### src/rtl/sys_defs.sv
// Shared processor definitions: CDB geometry and the broadcast packet layout.
package sys_defs;

    localparam int XLEN      = 32;
    localparam int NUM_CDB   = 2;
    localparam int CDB_TAG_W = 5;

    typedef struct packed {
        logic                 valid;
        logic [CDB_TAG_W-1:0] tag;
        logic [XLEN-1:0]      value;
        logic                 take_branch;
    } CDB_PACKET;

endpackage

### src/rtl/complete_arbiter_if.sv
// FU-result / CDB-broadcast bundle shared by the completion arbiter and its neighbours.
interface complete_arbiter_if #(
    parameter int NUM_FU = 4,
    parameter int TAG_W  = 5
) ();
    import sys_defs::*;

    logic [NUM_FU-1:0]             fu_valid;
    logic [NUM_FU-1:0][TAG_W-1:0]  fu_tag;
    logic [NUM_FU-1:0][XLEN-1:0]   fu_value;
    logic [NUM_FU-1:0]             fu_take_branch;
    logic [NUM_FU-1:0]             fu_grant;

    logic [NUM_CDB-1:0]            cdb_valid;
    logic [NUM_CDB-1:0][TAG_W-1:0] cdb_tag;
    logic [NUM_CDB-1:0][XLEN-1:0]  cdb_value;
    logic [NUM_CDB-1:0]            cdb_take_branch;

    modport master (
        output fu_valid, fu_tag, fu_value, fu_take_branch,
        input  fu_grant, cdb_valid, cdb_tag, cdb_value, cdb_take_branch
    );

    modport slave (
        input  fu_valid, fu_tag, fu_value, fu_take_branch,
        output fu_grant, cdb_valid, cdb_tag, cdb_value, cdb_take_branch
    );

endinterface

### src/rtl/rr_pick2.sv
// Round-robin two-winner picker: scans req from ptr upward (wrapping) and
// returns the first and second asserted requesters as one-hot grants.
module rr_pick2 #(
    parameter int NUM_FU = 4,
    parameter int PTR_W  = 2
) (
    input  logic [NUM_FU-1:0] req,
    input  logic [PTR_W-1:0]  ptr,
    output logic [NUM_FU-1:0] gnt0,
    output logic [NUM_FU-1:0] gnt1,
    output logic              vld0,
    output logic              vld1
);

    localparam logic [PTR_W:0] NUM_FU_W = (PTR_W+1)'(NUM_FU);

    // Walk the rotated request vector; first hit fills slot 0, second fills slot 1.
    always_comb begin
        logic [PTR_W:0]   sum;
        logic [PTR_W-1:0] idx;
        gnt0 = '0;
        gnt1 = '0;
        vld0 = 1'b0;
        vld1 = 1'b0;
        sum  = '0;
        idx  = '0;
        for (int off = 0; off < NUM_FU; off++) begin
            sum = {1'b0, ptr} + (PTR_W+1)'(off);
            if (sum >= NUM_FU_W) begin
                sum = sum - NUM_FU_W;
            end
            idx = sum[PTR_W-1:0];
            if (req[idx]) begin
                if (!vld0) begin
                    gnt0[idx] = 1'b1;
                    vld0      = 1'b1;
                end else if (!vld1) begin
                    gnt1[idx] = 1'b1;
                    vld1      = 1'b1;
                end
            end
        end
    end

endmodule

### src/rtl/complete_arbiter.sv
// Completion arbiter: picks up to two ready FU results per cycle round-robin,
// grants them combinationally and broadcasts them on the two CDB lanes one
// cycle later, keeping a saturating count of broadcasts.
module complete_arbiter
    import sys_defs::*;
#(
    parameter int NUM_FU = 4,
    parameter int TAG_W  = 5
) (
    input  logic               clock,
    input  logic               reset,
    input  logic               squash,
    input  logic               cdb_stall,
    complete_arbiter_if.slave  bus,
    output logic [31:0]        bcast_count
);

    localparam int PTR_W = (NUM_FU > 1) ? $clog2(NUM_FU) : 1;

    logic [PTR_W-1:0]              r_rr_ptr;
    logic [31:0]                   r_bcast_count;
    logic [NUM_CDB-1:0]            r_cdb_valid_p1;
    logic [NUM_CDB-1:0][TAG_W-1:0] r_cdb_tag_p1;
    logic [NUM_CDB-1:0][XLEN-1:0]  r_cdb_value_p1;
    logic [NUM_CDB-1:0]            r_cdb_tb_p1;

    logic [NUM_FU-1:0]             w_gnt0;
    logic [NUM_FU-1:0]             w_gnt1;
    logic                          w_vld0;
    logic                          w_vld1;
    logic                          w_en;
    logic [NUM_CDB-1:0]            w_lane_valid;
    logic [NUM_CDB-1:0][TAG_W-1:0] w_lane_tag;
    logic [NUM_CDB-1:0][XLEN-1:0]  w_lane_value;
    logic [NUM_CDB-1:0]            w_lane_tb;
    logic [PTR_W-1:0]              w_last_idx;
    logic [PTR_W-1:0]              w_ptr_next;
    logic [1:0]                    w_lanes;

    function automatic logic [31:0] sat_add(input logic [31:0] a, input logic [1:0] n);
        logic [32:0] s;
        s = {1'b0, a} + {31'b0, n};
        return s[32] ? 32'hFFFF_FFFF : s[31:0];
    endfunction

    rr_pick2 #(
        .NUM_FU (NUM_FU),
        .PTR_W  (PTR_W)
    ) u_pick (
        .req  (bus.fu_valid),
        .ptr  (r_rr_ptr),
        .gnt0 (w_gnt0),
        .gnt1 (w_gnt1),
        .vld0 (w_vld0),
        .vld1 (w_vld1)
    );

    // Reset, squash and stall all suppress granting in the request cycle.
    assign w_en         = !reset && !squash && !cdb_stall;
    assign bus.fu_grant = w_en ? (w_gnt0 | w_gnt1) : '0;

    // ---- p0: steer granted FU results onto the lanes, compute the next pointer ----
    // Lane muxes and the index of the last winner (lane 1 if used, else lane 0).
    always_comb begin
        w_lane_valid    = {w_en && w_vld1, w_en && w_vld0};
        w_lane_tag      = '0;
        w_lane_value    = '0;
        w_lane_tb       = '0;
        w_last_idx      = '0;
        for (int i = 0; i < NUM_FU; i++) begin
            if (w_gnt0[i]) begin
                w_lane_tag[0]   = bus.fu_tag[i];
                w_lane_value[0] = bus.fu_value[i];
                w_lane_tb[0]    = bus.fu_take_branch[i];
            end
            if (w_gnt1[i]) begin
                w_lane_tag[1]   = bus.fu_tag[i];
                w_lane_value[1] = bus.fu_value[i];
                w_lane_tb[1]    = bus.fu_take_branch[i];
            end
            if (w_vld1 ? w_gnt1[i] : w_gnt0[i]) begin
                w_last_idx = PTR_W'(i);
            end
        end
        w_ptr_next = (w_last_idx == PTR_W'(NUM_FU-1)) ? '0 : w_last_idx + 1'b1;
    end

    assign w_lanes = {1'b0, r_cdb_valid_p1[0]} + {1'b0, r_cdb_valid_p1[1]};

    // ---- p1: registered CDB broadcast, round-robin pointer and broadcast counter ----
    // Idle lanes are registered as all-zero so consumers never see stale payloads.
    always_ff @(posedge clock) begin
        if (reset) begin
            r_rr_ptr       <= '0;
            r_bcast_count  <= '0;
            r_cdb_valid_p1 <= '0;
            r_cdb_tag_p1   <= '0;
            r_cdb_value_p1 <= '0;
            r_cdb_tb_p1    <= '0;
        end else begin
            r_cdb_valid_p1 <= w_lane_valid;
            for (int l = 0; l < NUM_CDB; l++) begin
                r_cdb_tag_p1[l]   <= w_lane_valid[l] ? w_lane_tag[l]   : '0;
                r_cdb_value_p1[l] <= w_lane_valid[l] ? w_lane_value[l] : '0;
                r_cdb_tb_p1[l]    <= w_lane_valid[l] & w_lane_tb[l];
            end
            if (squash) begin
                r_rr_ptr <= '0;
            end else if (w_en && w_vld0) begin
                r_rr_ptr <= w_ptr_next;
            end
            r_bcast_count <= sat_add(r_bcast_count, w_lanes);
        end
    end

    assign bus.cdb_valid       = r_cdb_valid_p1;
    assign bus.cdb_tag         = r_cdb_tag_p1;
    assign bus.cdb_value       = r_cdb_value_p1;
    assign bus.cdb_take_branch = r_cdb_tb_p1;
    assign bcast_count         = r_bcast_count;

endmodule

### src/flat_wrapper.sv
// flat-port wrapper written by rule: the top's interface ports become plain ports
module complete_arbiter_flat import sys_defs::*;
#(
    parameter int NUM_FU = 4,
    parameter int TAG_W  = 5
)
  (clock, reset, squash, cdb_stall, bcast_count, bus_fu_valid, bus_fu_tag, bus_fu_value, bus_fu_take_branch, bus_fu_grant, bus_cdb_valid, bus_cdb_tag, bus_cdb_value, bus_cdb_take_branch);
  complete_arbiter_if #(.NUM_FU(NUM_FU), .TAG_W(TAG_W)) bus_i ();
  input  logic clock;
  input  logic reset;
  input  logic squash;
  input  logic cdb_stall;
  output logic [31:0] bcast_count;
  input wire logic [$bits(bus_i.fu_valid)-1:0] bus_fu_valid;
  input wire logic [$bits(bus_i.fu_tag)-1:0] bus_fu_tag;
  input wire logic [$bits(bus_i.fu_value)-1:0] bus_fu_value;
  input wire logic [$bits(bus_i.fu_take_branch)-1:0] bus_fu_take_branch;
  output wire logic [$bits(bus_i.fu_grant)-1:0] bus_fu_grant;
  output wire logic [$bits(bus_i.cdb_valid)-1:0] bus_cdb_valid;
  output wire logic [$bits(bus_i.cdb_tag)-1:0] bus_cdb_tag;
  output wire logic [$bits(bus_i.cdb_value)-1:0] bus_cdb_value;
  output wire logic [$bits(bus_i.cdb_take_branch)-1:0] bus_cdb_take_branch;
  assign bus_i.fu_valid = bus_fu_valid;
  assign bus_i.fu_tag = bus_fu_tag;
  assign bus_i.fu_value = bus_fu_value;
  assign bus_i.fu_take_branch = bus_fu_take_branch;
  assign bus_fu_grant = bus_i.fu_grant;
  assign bus_cdb_valid = bus_i.cdb_valid;
  assign bus_cdb_tag = bus_i.cdb_tag;
  assign bus_cdb_value = bus_i.cdb_value;
  assign bus_cdb_take_branch = bus_i.cdb_take_branch;
  complete_arbiter #(.NUM_FU(NUM_FU), .TAG_W(TAG_W)) u_core (.clock(clock), .reset(reset), .squash(squash), .cdb_stall(cdb_stall), .bus(bus_i), .bcast_count(bcast_count));
endmodule
### config.mk
export PLATFORM = ihp-sg13g2
export DESIGN_NAME = complete_arbiter_flat
export DESIGN_NICKNAME = d
export VERILOG_FILES = /design/src/rtl/sys_defs.sv /design/src/rtl/complete_arbiter_if.sv /design/src/rtl/rr_pick2.sv /design/src/rtl/complete_arbiter.sv /design/src/flat_wrapper.sv
export SDC_FILE = /design/constraint.sdc
export NUM_CORES = 1
export LEC_CHECK = 0
export BUFFER_PORTS_ARGS = -buffer_cell sg13g2_buf_2
export CELL_PAD_IN_SITES_DETAIL_PLACEMENT = 1
export CELL_PAD_IN_SITES_GLOBAL_PLACEMENT = 2
export CORE_MARGIN = 20
export CORE_UTILIZATION = 34
export CTS_CLUSTER_SIZE = 5
export DETAILED_ROUTE_END_ITERATION = 16
export PLACE_DENSITY = 0.93
export SYNTH_ARGS = -nofsm -noshare
export SYNTH_HDL_FRONTEND = slang
export SYNTH_HIERARCHICAL = 1
export SYNTH_SLANG_ARGS = --single-unit
export TNS_END_PERCENT = 30
### constraint.sdc
create_clock -name clock -period 2.2 [get_ports clock]
set_clock_uncertainty 0.05 [all_clocks]
set_input_delay 0.11 -clock clock [delete_from_list [all_inputs] [get_ports clock]]
set_output_delay 0.11 -clock clock [all_outputs]
set_load 0.01 [all_outputs]
==> key figures, run 1 <==
Status
  • Status: finished with violations
  • Failing checks: fanout limit

Placement
  • Port-buffer cells: 273
  • DP Cell Count: 1329
  • Hpwl dp: 34200 µm
  • GPL Wtd Cong: 0.609

Die
  • Chip height: 236 µm
  • Die area: 55700 µm²
  • Die width: 236 µm
  • Tap Cells: 0
  • I/O pins: 274
  • Starting density of the core: 34.7%
  • FP Rows: 51
  • Core ar.: 37700 µm²

Route
  • Metal2 WL: 21300 µm
  • TritonRoute pass-1 iters: 5
  • WL Metal4: 1550 µm
  • DR WL/cell: 29.6 µm
  • DRC viols: 0
  • Wire length on Metal3: 18100 µm
  • Antenna viol nets, final: 0
  • Detailed Route WL: 41000 µm
  • Vias/cell: 5.63
  • Vias: 7803
  • DRT iter0 DRCs: 505

Final layout
  • Antenna Cells: 0
  • Fill cells: 2797
  • Share of cells above drive strength 1: 23.9%
  • Nets: 1548
  • Cell Count, Final, Fillers Out: 1386
  • Area Growth Syn to Fin: 37.6%

Synth
  • Syn avg cell area: 14.4 µm²
  • Sequential cell area fraction in the yosys report: 42.0%
  • Yosys reg bits: 112
  • Cells after Synth: 906
  • Commonest register cell after synthesis: dfrbpq_1
  • Post-synth cell types: 37
  • Ys Warns: 5
  • Post-Syn Area: 13100 µm²

GRT
  • Total gr overflow: 0
  • Largest net degree at the start of global routing: 17
  • GRT Total Usage: 9.63%
  • Wire length of the first global-routing pass: 60500 µm
  • Initial antenna violation count: 0
  • Vias in the first global route: 8324

Pwr
  • Power per cell area: 289 nW/µm²
  • P_leak: 1.18 µW
  • Total power: 5180 µW
  • VDD IR max: 5850 µV

Timing
  • Max-fanout violation count: 1
  • Final hold vios: 0
  • Worst-margin pin slew: 385 ps
  • Minimum clock period: 2050 ps
  • Slew headroom: 84.7%
  • FMAX: 489 MHz
  • RSZ-0062 raised after global routing: true
  • Final setup TNS: 0 ps
  • Final setup viols: 0
  • Final period util: 93.0%
  • Final Max Slew Viols: 0

Critical path
  • Crit Path Category: reg -> reg
  • Worst setup EP type: flop
  • Crit Path Max Fanout: 8
  • WP data required: 2340 ps
  • Crit start category: flop
  • Worst Path Arrival: 2190 ps

Worst hold path
  • Hold crit path type: in -> reg

Clocking
  • Worst skew pair latency: 300 ps
  • Maximum root-to-sink buffer count: 2
  • Clk slew on worst S/H paths: 30 ps
  • CTS buffer count: 17
  • H-tree Lvls: 4
  • CTS tree: built
  • Clk sinks: 112
  • CTS Root Cell: buf_8
  • Setup Fix Bufs, Post-CTS: 0

Job
  • Max-cap viol count: 0
[layout make-up]
type                            count  area (µm²)  share of cell area [%]
Clock buffer                       17         749                    4.17
Timing Repair Buffer              440        4120                    23.0
Inverter                           24         138                   0.768
Sequential cell                   112        5490                    30.5
Multi-Input combinational cell    681        6650                    37.0
Tie cell                          112         813                    4.53
[flip-flops by register name (all words and copies together), names as in the netlist]
signal,flops
u_core/bus.cdb_tag,10
u_core/bus.cdb_valid,2
u_core/r_rr_ptr,2
u_core/bus.cdb_take_branch,2
u_core/bcast_count,32
u_core/bus.cdb_value,64
[critical path, cell delays in order (launching register included)]
cell	delay [ps]
dfrbpq_1	250
nand2b_2	150
a221oi_1	220
buf_2	160
buf_1	140
buf_1	160
nor2b_1	60
a221oi_1	160
nor3_1	60
a21oi_1	90
nor2_1	50
dlygate4sd3_1	380
[synthesized netlist by cell type (2+ instances only)]
master,instances,area share (%)
a21oi_1,131,9.1
dfrbpq_1,112,42
nor2b_1,82,5.7
buf_1,78,4.3
nand2_1,77,4.3
nor2_1,71,3.9
nor3_1,67,4.7
a221oi_1,51,5.7
o21ai_1,44,3.1
and2_1,38,2.6
nand3b_1,34,3.3
inv_1,22,0.92
nand3_1,13,0.90
a21oi_2,10,1.1
xnor2_1,10,1.1
xor2_1,8,0.89
a21o_1,6,0.58
buf_8,6,1.1
nand4_1,6,0.50
and4_1,5,0.56
nor4_1,5,0.42
a22oi_1,3,0.25
and3_1,3,0.29
buf_2,3,0.21
nor4_2,3,0.50
mux2_1,2,0.28
nand2_2,2,0.17
nand2b_1,2,0.14
nand2b_2,2,0.22
or2_1,2,0.14
or4_1,2,0.22
[cell usage in the layout (no fill, tap or decap), types with 5 or more instances in the layout]
cell type,count
buf_2,287
dlygate4sd3_1,40
buf_1,109
nor2_1,70
and4_1,5
nand4_1,6
inv_1,22
and2_1,38
a21oi_2,11
a21o_1,6
tiehi,112
nor4_1,5
a221oi_1,51
nor2b_1,82
nor3_1,67
o21ai_1,44
dfrbpq_1,112
nand2_1,77
a21oi_1,130
buf_16,16
xnor2_1,10
nand3_1,13
xor2_1,8
nand3b_1,34
[what timing repair did]
action                     CTS  global route
setup endpoints to repair    0             2
hold endpoints to repair    72             0
resized for setup            0             4
hold buffers                40             0
[layer usage]
| layer | part of all wire [%] | track usage [%] | vias up |
|---|---|---|---|
| Metal4 | 3.8 | 0.474 | 0 |
| Metal2 | 52 | 23.8 | 3525 |
| Metal1 | - | - | 4099 |
| Metal5 | 0 | 0 | - |
| Metal3 | 44 | 15.2 | 179 |
[final timing paths]
kind | to | cells past startpoint | slack [ps] | start
min | u_core/bus.cdb_value[17] | 5 | 30 | bus_fu_value[81]
min reg2reg | u_core/bcast_count[28] | 2 | 270 | u_core/bcast_count[28]
max | u_core/bus.cdb_tag[0] | 11 | 150 | u_core/r_rr_ptr[1]
max reg2reg | u_core/bus.cdb_tag[0] | 11 | 150 | u_core/r_rr_ptr[1]
[logic make-up after synthesis]
group	after synthesis	synth area share (%)
AO/OA/AOI/OAI	245	19.8
XOR/XNOR	18	2.00
buffers and inverters	112	7.03
flip-flops	112	42.0
multiplexers	2	0.278
other	1	0.0556
AND/OR/NAND/NOR	416	28.8
[metrics by stage]
step | cell area, µm² | hold slack [ps] | setup WS [ps] | util [%]
global placement | 16500 | 223 | 297 | 43.9
finish | 18000 | 27.0 | 154 | 47.7
floorplan | 13900 | 121 | 696 | -
global route | 18000 | 23.7 | -15.3 | 47.7
CTS | 17900 | 0.698 | 9.58 | 47.7
detailed placement | 16500 | 224 | 255 | 43.9
[power by group]
group | total [µW] | switching, µW | internal, µW
logic | 675 | 365 | 310
clock network | 1690 | 602 | 1090
registers | 2820 | 10.8 | 2800
total | 5180 | 978 | 4200
(Power assumes the default switching activity.)
==> run 2: changes to the inputs <==
==> constraint.sdc (replaced) <==
create_clock -name clock -period 2.2 [get_ports clock]
set_clock_uncertainty 0.05 [all_clocks]
set_input_delay 0.33 -clock clock [delete_from_list [all_inputs] [get_ports clock]]
set_output_delay 0.33 -clock clock [all_outputs]
set_load 0.01 [all_outputs]
==> run 2 against run 1 <==
Die area did not move. Global-route usage about the same. Non-clock buffer count down 39. Utilization down 1.7 points. Sequential share of layout area up 1.1 points. The run still ends with fanout limit unresolved. Setup slack improved by 31 ps. Critical path type is now reg -> out. Final cell count down 2.8%. Critical endpoint is now bus_fu_grant[1]. Largest power group unchanged. First-iteration DRC count down 17%.
==> key figures, run 2 (synthesis gave the netlist of run 1 again) <==
Clocking
  • CTS buffer count: 17 (unchanged)
  • CTS tree: built
  • Clk slew on worst S/H paths: 30 ps (about the same)
  • H-tree Lvls: 4 (unchanged)
  • Clk sinks: 112 (unchanged)
  • Maximum root-to-sink buffer count: 2 (unchanged)
  • Worst skew pair latency: 300 ps (about the same)
  • CTS Hold Bufs: 0 (-100%)
  • CTS Root Cell: buf_8

GRT
  • GRT Total Usage: 9.64% (about the same)
  • Vias in the first global route: 8226 (-1.2%)
  • Largest net degree at the start of global routing: 17 (unchanged)
  • Initial antenna violation count: 0 (unchanged)
  • Total gr overflow: 0 (unchanged)
  • Wire length of the first global-routing pass: 60100 µm (-0.61%)

Placement
  • Port-buffer cells: 273 (unchanged)
  • GPL Wtd Cong: 0.602 (-1.1%)
  • DP Cell Count: 1330 (+0.075%)
  • Hpwl dp: 34300 µm (+0.11%)

Critical path
  • Crit start category: flop
  • WP data required: 1820 ps (-520 ps)
  • Crit path buf inv count: 4 (unchanged)
  • Worst setup EP type: primary output
  • Crit Path Max Fanout: 8 (unchanged)
  • Critical Path, Cell by Cell: buf_1, nor2b_1, mux2_1, a22oi_1, nor2_1, buf_1, o21ai_1, inv_1, buf_2
  • Launching point of the worst reg2reg path: u_core/r_rr_ptr[0]
  • Crit Path Category: reg -> out
  • Top cell by count, worst path: buf_1
  • Max incr delay on CP: 290 ps (-90 ps)
  • Launch point of the worst path: u_core/r_rr_ptr[0]
  • Worst r2r path cells: 12 (+1)
  • Delay-heaviest family, CP: buffers and inverters
  • Worst Path Arrival: 1640 ps (-550 ps)
  • Slowest cell on crit path: dfrbpq_1
  • Critical Path Stages: 9 (-2)

Final layout
  • Fill cells: 2757 (-1.4%)
  • Largest register FFs: 64 (unchanged)
  • Commonest non-fill, non-tap cell in the layout: buf_2
  • Area Growth Syn to Fin: 32.7%
  • Most frequent cells in the layout: buf_2 (289), a21oi_1 (131), dfrbpq_1 (112), tiehi (112), buf_1 (108)
  • Nets: 1509 (-2.5%)
  • Share of cells above drive strength 1: 24.6% (+0.77 points)
  • Cell Count, Final, Fillers Out: 1347 (-2.8%)
  • Antenna Cells: 0 (unchanged)

Pwr
  • Power share of the combinational group: 12.3% (-0.7 points)
  • P_leak: 1.23 µW (+3.8%)
  • Clk pwr share: 33.0% (+0.3 points)
  • Power per cell area: 298 nW/µm² (+3.1%)
  • Seq pwr share: 54.6% (+0.3 points)
  • Internal: 4170 µW (-0.85%)
  • Switching share of power: 19.1% (+0.22 points)
  • Psw: 983 µW (+0.61%)
  • VDD IR max: 5180 µV (-11%)

Job
  • Max-cap viol count: 0 (unchanged)

Worst hold path
  • Hold Startpoint: squash
  • Hold crit path type: in -> reg
  • Hold depth: 2 (-3)

Route
  • Vias/cell: 5.69 (+1.0%)
  • Antenna viol nets, final: 0 (unchanged)
  • DR WL/cell: 30.4 µm (+2.8%)
  • DRT iter0 DRCs: 419 (-17%)
  • Detailed Route WL: 40900 µm (-0.11%)
  • TritonRoute pass-1 iters: 5 (unchanged)
  • Vias: 7662 (-1.8%)
  • DRC viols: 0 (unchanged)

Timing
  • Final period util: 91.6% (-1.4 points)
  • Minimum clock period: 2020 ps (-31.0 ps)
  • Slew headroom: 83.1% (-1.6 points)
  • Worst-margin pin slew: 424 ps (+39.6 ps)
  • Final setup TNS: 0 ps (unchanged)
  • Final Max Slew Viols: 0 (unchanged)
  • Final hold vios: 0 (unchanged)
  • FMAX: 496 MHz (+1.5%)
  • RSZ-0062 raised after global routing: false
  • Final setup viols: 0 (unchanged)
  • Max-fanout violation count: 1 (unchanged)

Status
  • Status: finished with violations
  • Failing checks: fanout limit

Die
  • Core ar.: 37700 µm² (unchanged)
  • Die area: 55700 µm² (unchanged)
  • Chip height: 236 µm (unchanged)
  • FP Rows: 51 (unchanged)
  • I/O pins: 274 (unchanged)
  • Starting density of the core: 34.7% (unchanged)
  • Die width: 236 µm (unchanged)
  • Tap Cells: 0 (unchanged)
run 2: power groups by stage:
stage	clock (µW)	sequential (µW)	combinational (µW)
floorplan	0	2850	347
global placement	0	2840	615
detailed placement	0	2840	626
CTS	1760	2810	630
global route	1830	2820	705
finish	1700	2820	635
run 2: final timing paths:
kind	end	slack, ps
hold reg to reg	u_core/bcast_count[28]	270
setup / recovery	bus_fu_grant[1]	180
hold / removal	u_core/r_rr_ptr[0]	120
setup reg to reg	u_core/bus.cdb_value[21]	210
run 2: final cells by class:
class | count | area [µm²] | area share [%]
flip-flops and latches | 112 | 5490 | 31.7
inverters | 24 | 138 | 0.796
tie cells | 112 | 813 | 4.69
multi-input cells | 681 | 6640 | 38.4
repair buffers | 401 | 3490 | 20.2
clock buffers | 17 | 749 | 4.33
run 2: worst register-to-register path: cells and delay by family, from the launching register on:
kind	cells	stage delay [ps]
buf+inv	4	700
compound gates	3	440
simple gates	5	380
flops	1	290
run 2: repair_timing:
item,in CTS,in global routing
setup endpoints to repair,0,7
setup buffers,0,0
resized for setup,0,2
run 2: per-layer routing:
metal,vias up,wire length (µm),track usage (%)
Metal5,-,0,0
Metal4,0,1040,0.419
Metal2,3509,21800,23.6
Metal3,132,18100,15.4
Metal1,4021,-,-
run 2: per-stage QoR:
step           worst slack [ps]  power (µW)  area (µm²)  hold WS, ps  util [%]
2_1_floorplan               506        3190       13900          254         -
3_3_place_gp                248        3460       16600          254      44.0
3_5_place_dp                204        3470       16600          262      44.0
4_1_cts                    71.8        5200       17300         98.8      46.0
5_1_grt                    36.4        5350       17300          104      46.0
6_report                    184        5150       17300          122      46.0
==> run 3: changes to the inputs <==
--- a/config.mk
+++ b/config.mk
@@ -5,13 +5,15 @@
 export SDC_FILE = /design/constraint.sdc
 export NUM_CORES = 1
 export LEC_CHECK = 0
+export ABC_AREA = 1
 export BUFFER_PORTS_ARGS = -buffer_cell sg13g2_buf_2
 export CELL_PAD_IN_SITES_DETAIL_PLACEMENT = 1
 export CELL_PAD_IN_SITES_GLOBAL_PLACEMENT = 2
 export CORE_MARGIN = 20
-export CORE_UTILIZATION = 34
+export CORE_UTILIZATION = 33
 export CTS_CLUSTER_SIZE = 5
 export DETAILED_ROUTE_END_ITERATION = 16
+export MAX_ROUTING_LAYER = Metal4
 export PLACE_DENSITY = 0.93
 export SYNTH_ARGS = -nofsm -noshare
 export SYNTH_HDL_FRONTEND = slang
==> run 3 against run 2 <==
The run still ends with fanout limit unresolved. Largest power group unchanged. Non-clock buffer count up 15. Utilization increased by 0.91 points. Wire length rose by 1.1%. Die area decreased by 2.2%. Setup slack lost 93 ps. Critical endpoint unchanged. Sequential cell count is the same. Clock power hardly changed. First-iteration DRC count fell by 18%.
==> key figures, run 3 <==
Route
  • DRT iter0 DRCs: 345 (-18%)
  • Detailed Route WL: 41400 µm (+1.1%)
  • TritonRoute pass-1 iters: 4 (-1)
  • DR WL/cell: 29.9 µm (-1.6%)
  • Vias/cell: 5.56 (-2.3%)
  • DRC viols: 0 (unchanged)
  • Vias: 7685 (+0.30%)
  • Antenna viol nets, final: 0 (unchanged)

Synth
  • Count leader, synth: nand2_1
  • Top-area cell type share of the netlist area: 44.5% (+2.5 points)
  • Cells after Synth: 904 (-0.22%)
  • Yosys reg bits: 112 (unchanged)
  • Synth area leader: dfrbpq_1
  • Syn avg cell area: 13.6 µm² (-5.3%)
  • Simple-Gate Fraction of Synth Area: 24.3% (-4.6 points)
  • Post-synth cell types: 27 (-27%)
  • Synth cell count leaders: nand2_1 (212), o21ai_1 (165), dfrbpq_1 (112)
  • Post-synthesis mux area share: 0% (-0.28 points)
  • XOR/XNOR Fraction of Synth Area: 2.12% (+0.12 points)
  • Commonest register cell after synthesis: dfrbpq_1
  • Post-synthesis compound-gate area fraction: 22.3% (+2.5 points)
  • Ys Warns: 5 (unchanged)
  • Sequential cell area fraction in the yosys report: 44.5% (+2.5 points)
  • Largest family of logic cells by synthesized area: simple AND/OR/NAND/NOR gates
  • Main area contributors after synthesis: dfrbpq_1 (44%), nand2_1 (12%), o21ai_1 (12%), a21oi_1 (7.3%), nand3_1 (6.8%)
  • Post-Syn Area: 12300 µm² (-5.5%)

Final layout
  • Largest register FFs: 64 (unchanged)
  • Share of cells above drive strength 1: 28.0% (+3.3 points)
  • Most frequent cells in the layout: buf_2 (304), nand2_1 (206), o21ai_1 (165)
  • Fill cells: 2734 (-0.83%)
  • Area Growth Syn to Fin: 38.7%
  • Reg area: 5490 µm² (about the same)
  • Antenna Cells: 0 (unchanged)
  • Footprint of the multi-input gates: 6040 µm² (-9.1%)
  • Nets: 1545 (+2.4%)
  • Commonest non-fill, non-tap cell in the layout: buf_2

Timing
  • Minimum clock period: 2110 ps (+92.7 ps)
  • Final Max Slew Viols: 0 (unchanged)
  • Worst hold margin: 128 ps (+6.52 ps)
  • Final Worst Setup Slack: 91.7 ps (-92.7 ps)
  • Final hold vios: 0 (unchanged)
  • Final setup viols: 0 (unchanged)
  • FMAX: 474 MHz (-4.4%)
  • Final setup TNS: 0 ps (unchanged)
  • Max-fanout violation count: 1 (unchanged)
  • Worst-margin pin slew: 245 ps (-179 ps)
  • Final period util: 95.8% (+4.2 points)
  • RSZ-0062 raised after global routing: true
  • Slew headroom: 90.2% (+7.1 points)

Critical path
  • Worst r2r path cells: 18 (+6)
  • Max incr delay on CP: 220 ps (-70 ps)
  • Top cell by count, worst path: nor2_2
  • FF-to-FF End: u_core/bus.cdb_value[31]
  • Crit Path Category: reg -> out
  • Worst setup EP type: primary output
  • Slowest cell on crit path: dfrbpq_2
  • Launching point of the worst reg2reg path: u_core/r_rr_ptr[0]
  • Critical Path, Cell by Cell: buf_1, nor2_2, nand2_2, nand2_2, nor2_2, nor2_2, inv_4, a21oi_2, nand2_1, a21oi_2, buf_4, inv_1, a21oi_1, buf_2
  • Crit Path Max Fanout: 6 (-2)
  • R2R setup slack: 110 ps (-100 ps)
  • Worst Path Arrival: 1730 ps (+90 ps)
  • WP data required: 1820 ps (about the same)
  • Crit start category: flop

Job
  • Max-cap viol count: 0 (unchanged)

Pwr
  • Clk pwr share: 32.0% (-1.0 points)
  • Psw: 1090 µW (+11%)
  • Internal: 4220 µW (+1.1%)
  • Power per cell area: 310 nW/µm² (+4.4%)
  • P_leak: 1.16 µW (-5.6%)
  • Seq pwr share: 53.5% (-1.1 points)
  • Power share of the combinational group: 14.5% (+2.2 points)
  • Switching share of power: 20.6% (+1.5 points)
  • VDD IR max: 3900 µV (-25%)

Worst hold path
  • Hold endpoint: u_core/bcast_count[21]
  • Hold crit path type: in -> reg
  • Hold Startpoint: reset
  • Hold depth: 2 (unchanged)

Clocking
  • CTS Root Cell: buf_8
  • Worst skew pair latency: 310 ps (about the same)
  • CTS buffer count: 17 (unchanged)
  • CTS tree: built
  • Clk sinks: 112 (unchanged)
  • Maximum root-to-sink buffer count: 2 (unchanged)
  • H-tree Lvls: 4 (unchanged)
  • Clk slew on worst S/H paths: 30 ps (about the same)

GRT
  • Metal3 usage: 15.7% (+0.28 points)
  • Metal4 GRT Util: 0.177% (-0.24 points)
  • GRT Total Usage: 13.6% (+3.9 points)
  • GR peak layer: Metal2
  • Largest net degree at the start of global routing: 17 (unchanged)
  • Vias in the first global route: 8120 (-1.3%)
  • Total gr overflow: 0 (unchanged)
  • Wire length of the first global-routing pass: 60100 µm (about the same)
  • GRT Metal2 Usage: 24.3% (+0.66 points)
  • Initial antenna violation count: 0 (unchanged)

Die
  • Chip height: 233 µm (-1.1%)
  • Starting density of the core: 33.8% (-0.84 points)
  • FP Rows: 50 (-2.0%)
  • Die width: 233 µm (-1.1%)
  • Die area: 54400 µm² (-2.2%)
  • Core ar.: 36500 µm² (-3.2%)
  • Tap Cells: 0 (unchanged)
  • I/O pins: 274 (unchanged)

Placement
  • Hpwl dp: 34100 µm (-0.66%)
  • Dpl ws: 43.8 ps (-160 ps)
  • Port-buffer cells: 273 (unchanged)
  • GPL Wtd Cong: 0.734 (+22%)

Status
  • Failing checks: fanout limit
  • Status: finished with violations
-- run 3: cell types whose count changed after synthesis, sizes merged, moves of 51 or more --
| cell | delta |
|---|---|
| nand2 | +137 |
| o21ai | +121 |
| nand3 | +80 |
| nor2b | -77 |
| nor3 | -60 |
| a221oi | -51 |
-- run 3: how the worst max path moves through the flow --
stage                                    end  slack [ps]                    start  cells past startpoint
global route                 bus_fu_grant[1]         -70       u_core/r_rr_ptr[0]                     15
finish                       bus_fu_grant[1]          90       u_core/r_rr_ptr[0]                     14
global placement    u_core/bus.cdb_value[17]          60       u_core/r_rr_ptr[0]                     14
detailed placement   u_core/bus.cdb_value[6]          40          bus_fu_valid[0]                     17
CTS                          bus_fu_grant[1]          -4       u_core/r_rr_ptr[0]                     15
floorplan             u_core/bcast_count[10]          60  u_core/bus.cdb_valid[0]                     12
-- run 3: layout make-up --
type / count / share of cell area, %
tie cells: 112 / 4.75
multi-input cells: 677 / 35.3
flip-flops and latches: 112 / 32.1
inverters: 49 / 1.74
repair buffers: 416 / 21.7
clock buffers: 17 / 4.38
-- run 3: layer usage --
| metal | routed length (µm) | up-vias |
|---|---|---|
| Metal5 | 0 | - |
| Metal4 | 1180 | 0 |
| Metal3 | 18300 | 153 |
| Metal2 | 21900 | 3552 |
| Metal1 | - | 3980 |
-- run 3: kinds of logic (layout without fill, tap and decap cells) --
family	count (synthesis)	in the layout
and+or+nand+nor	370	370
AOI/OAI and AO/OA	289	289
other	1	112
xor gates and xnor gates	18	18
buffers and inverters	114	482
DFF	112	112
-- run 3: power groups by stage --
stage / logic, µW / clock network [µW] / registers [µW]
after global placement: 731 / 0 / 2870
final: 771 / 1700 / 2840
after global routing: 856 / 1810 / 2840
after floorplan: 367 / 0 / 2880
after detailed placement: 741 / 0 / 2870
after CTS: 748 / 1740 / 2840
-- run 3: timing repair --
action / in CTS / in global routing
resized for setup: 6 / 17
setup buffers: 2 / 23
pin swaps: 1 / 10
hold buffers: 0 / 0
setup endpoints to repair: 3 / 57
gates cloned: 0 / 0
-- run 3: critical path, delay by kind of cell (launching register included) --
family	cells	cell delay [ps]
compound gates	3	290
buf+inv	5	410
flops	1	220
simple gates	6	520
-- run 3: through the flow --
| step | util, % | area [µm²] | total power (µW) | cells |
|---|---|---|---|---|
| 2_1_floorplan | - | 13100 | 3240 | 1015 |
| 6_report | 46.9 | 17100 | 5310 | 1383 |
| 4_1_cts | 46.3 | 16900 | 5330 | 1360 |
| 3_5_place_dp | 44.1 | 16100 | 3610 | 1341 |
| 3_3_place_gp | 44.1 | 16100 | 3600 | 1341 |
| 5_1_grt | 46.9 | 17100 | 5510 | 1383 |
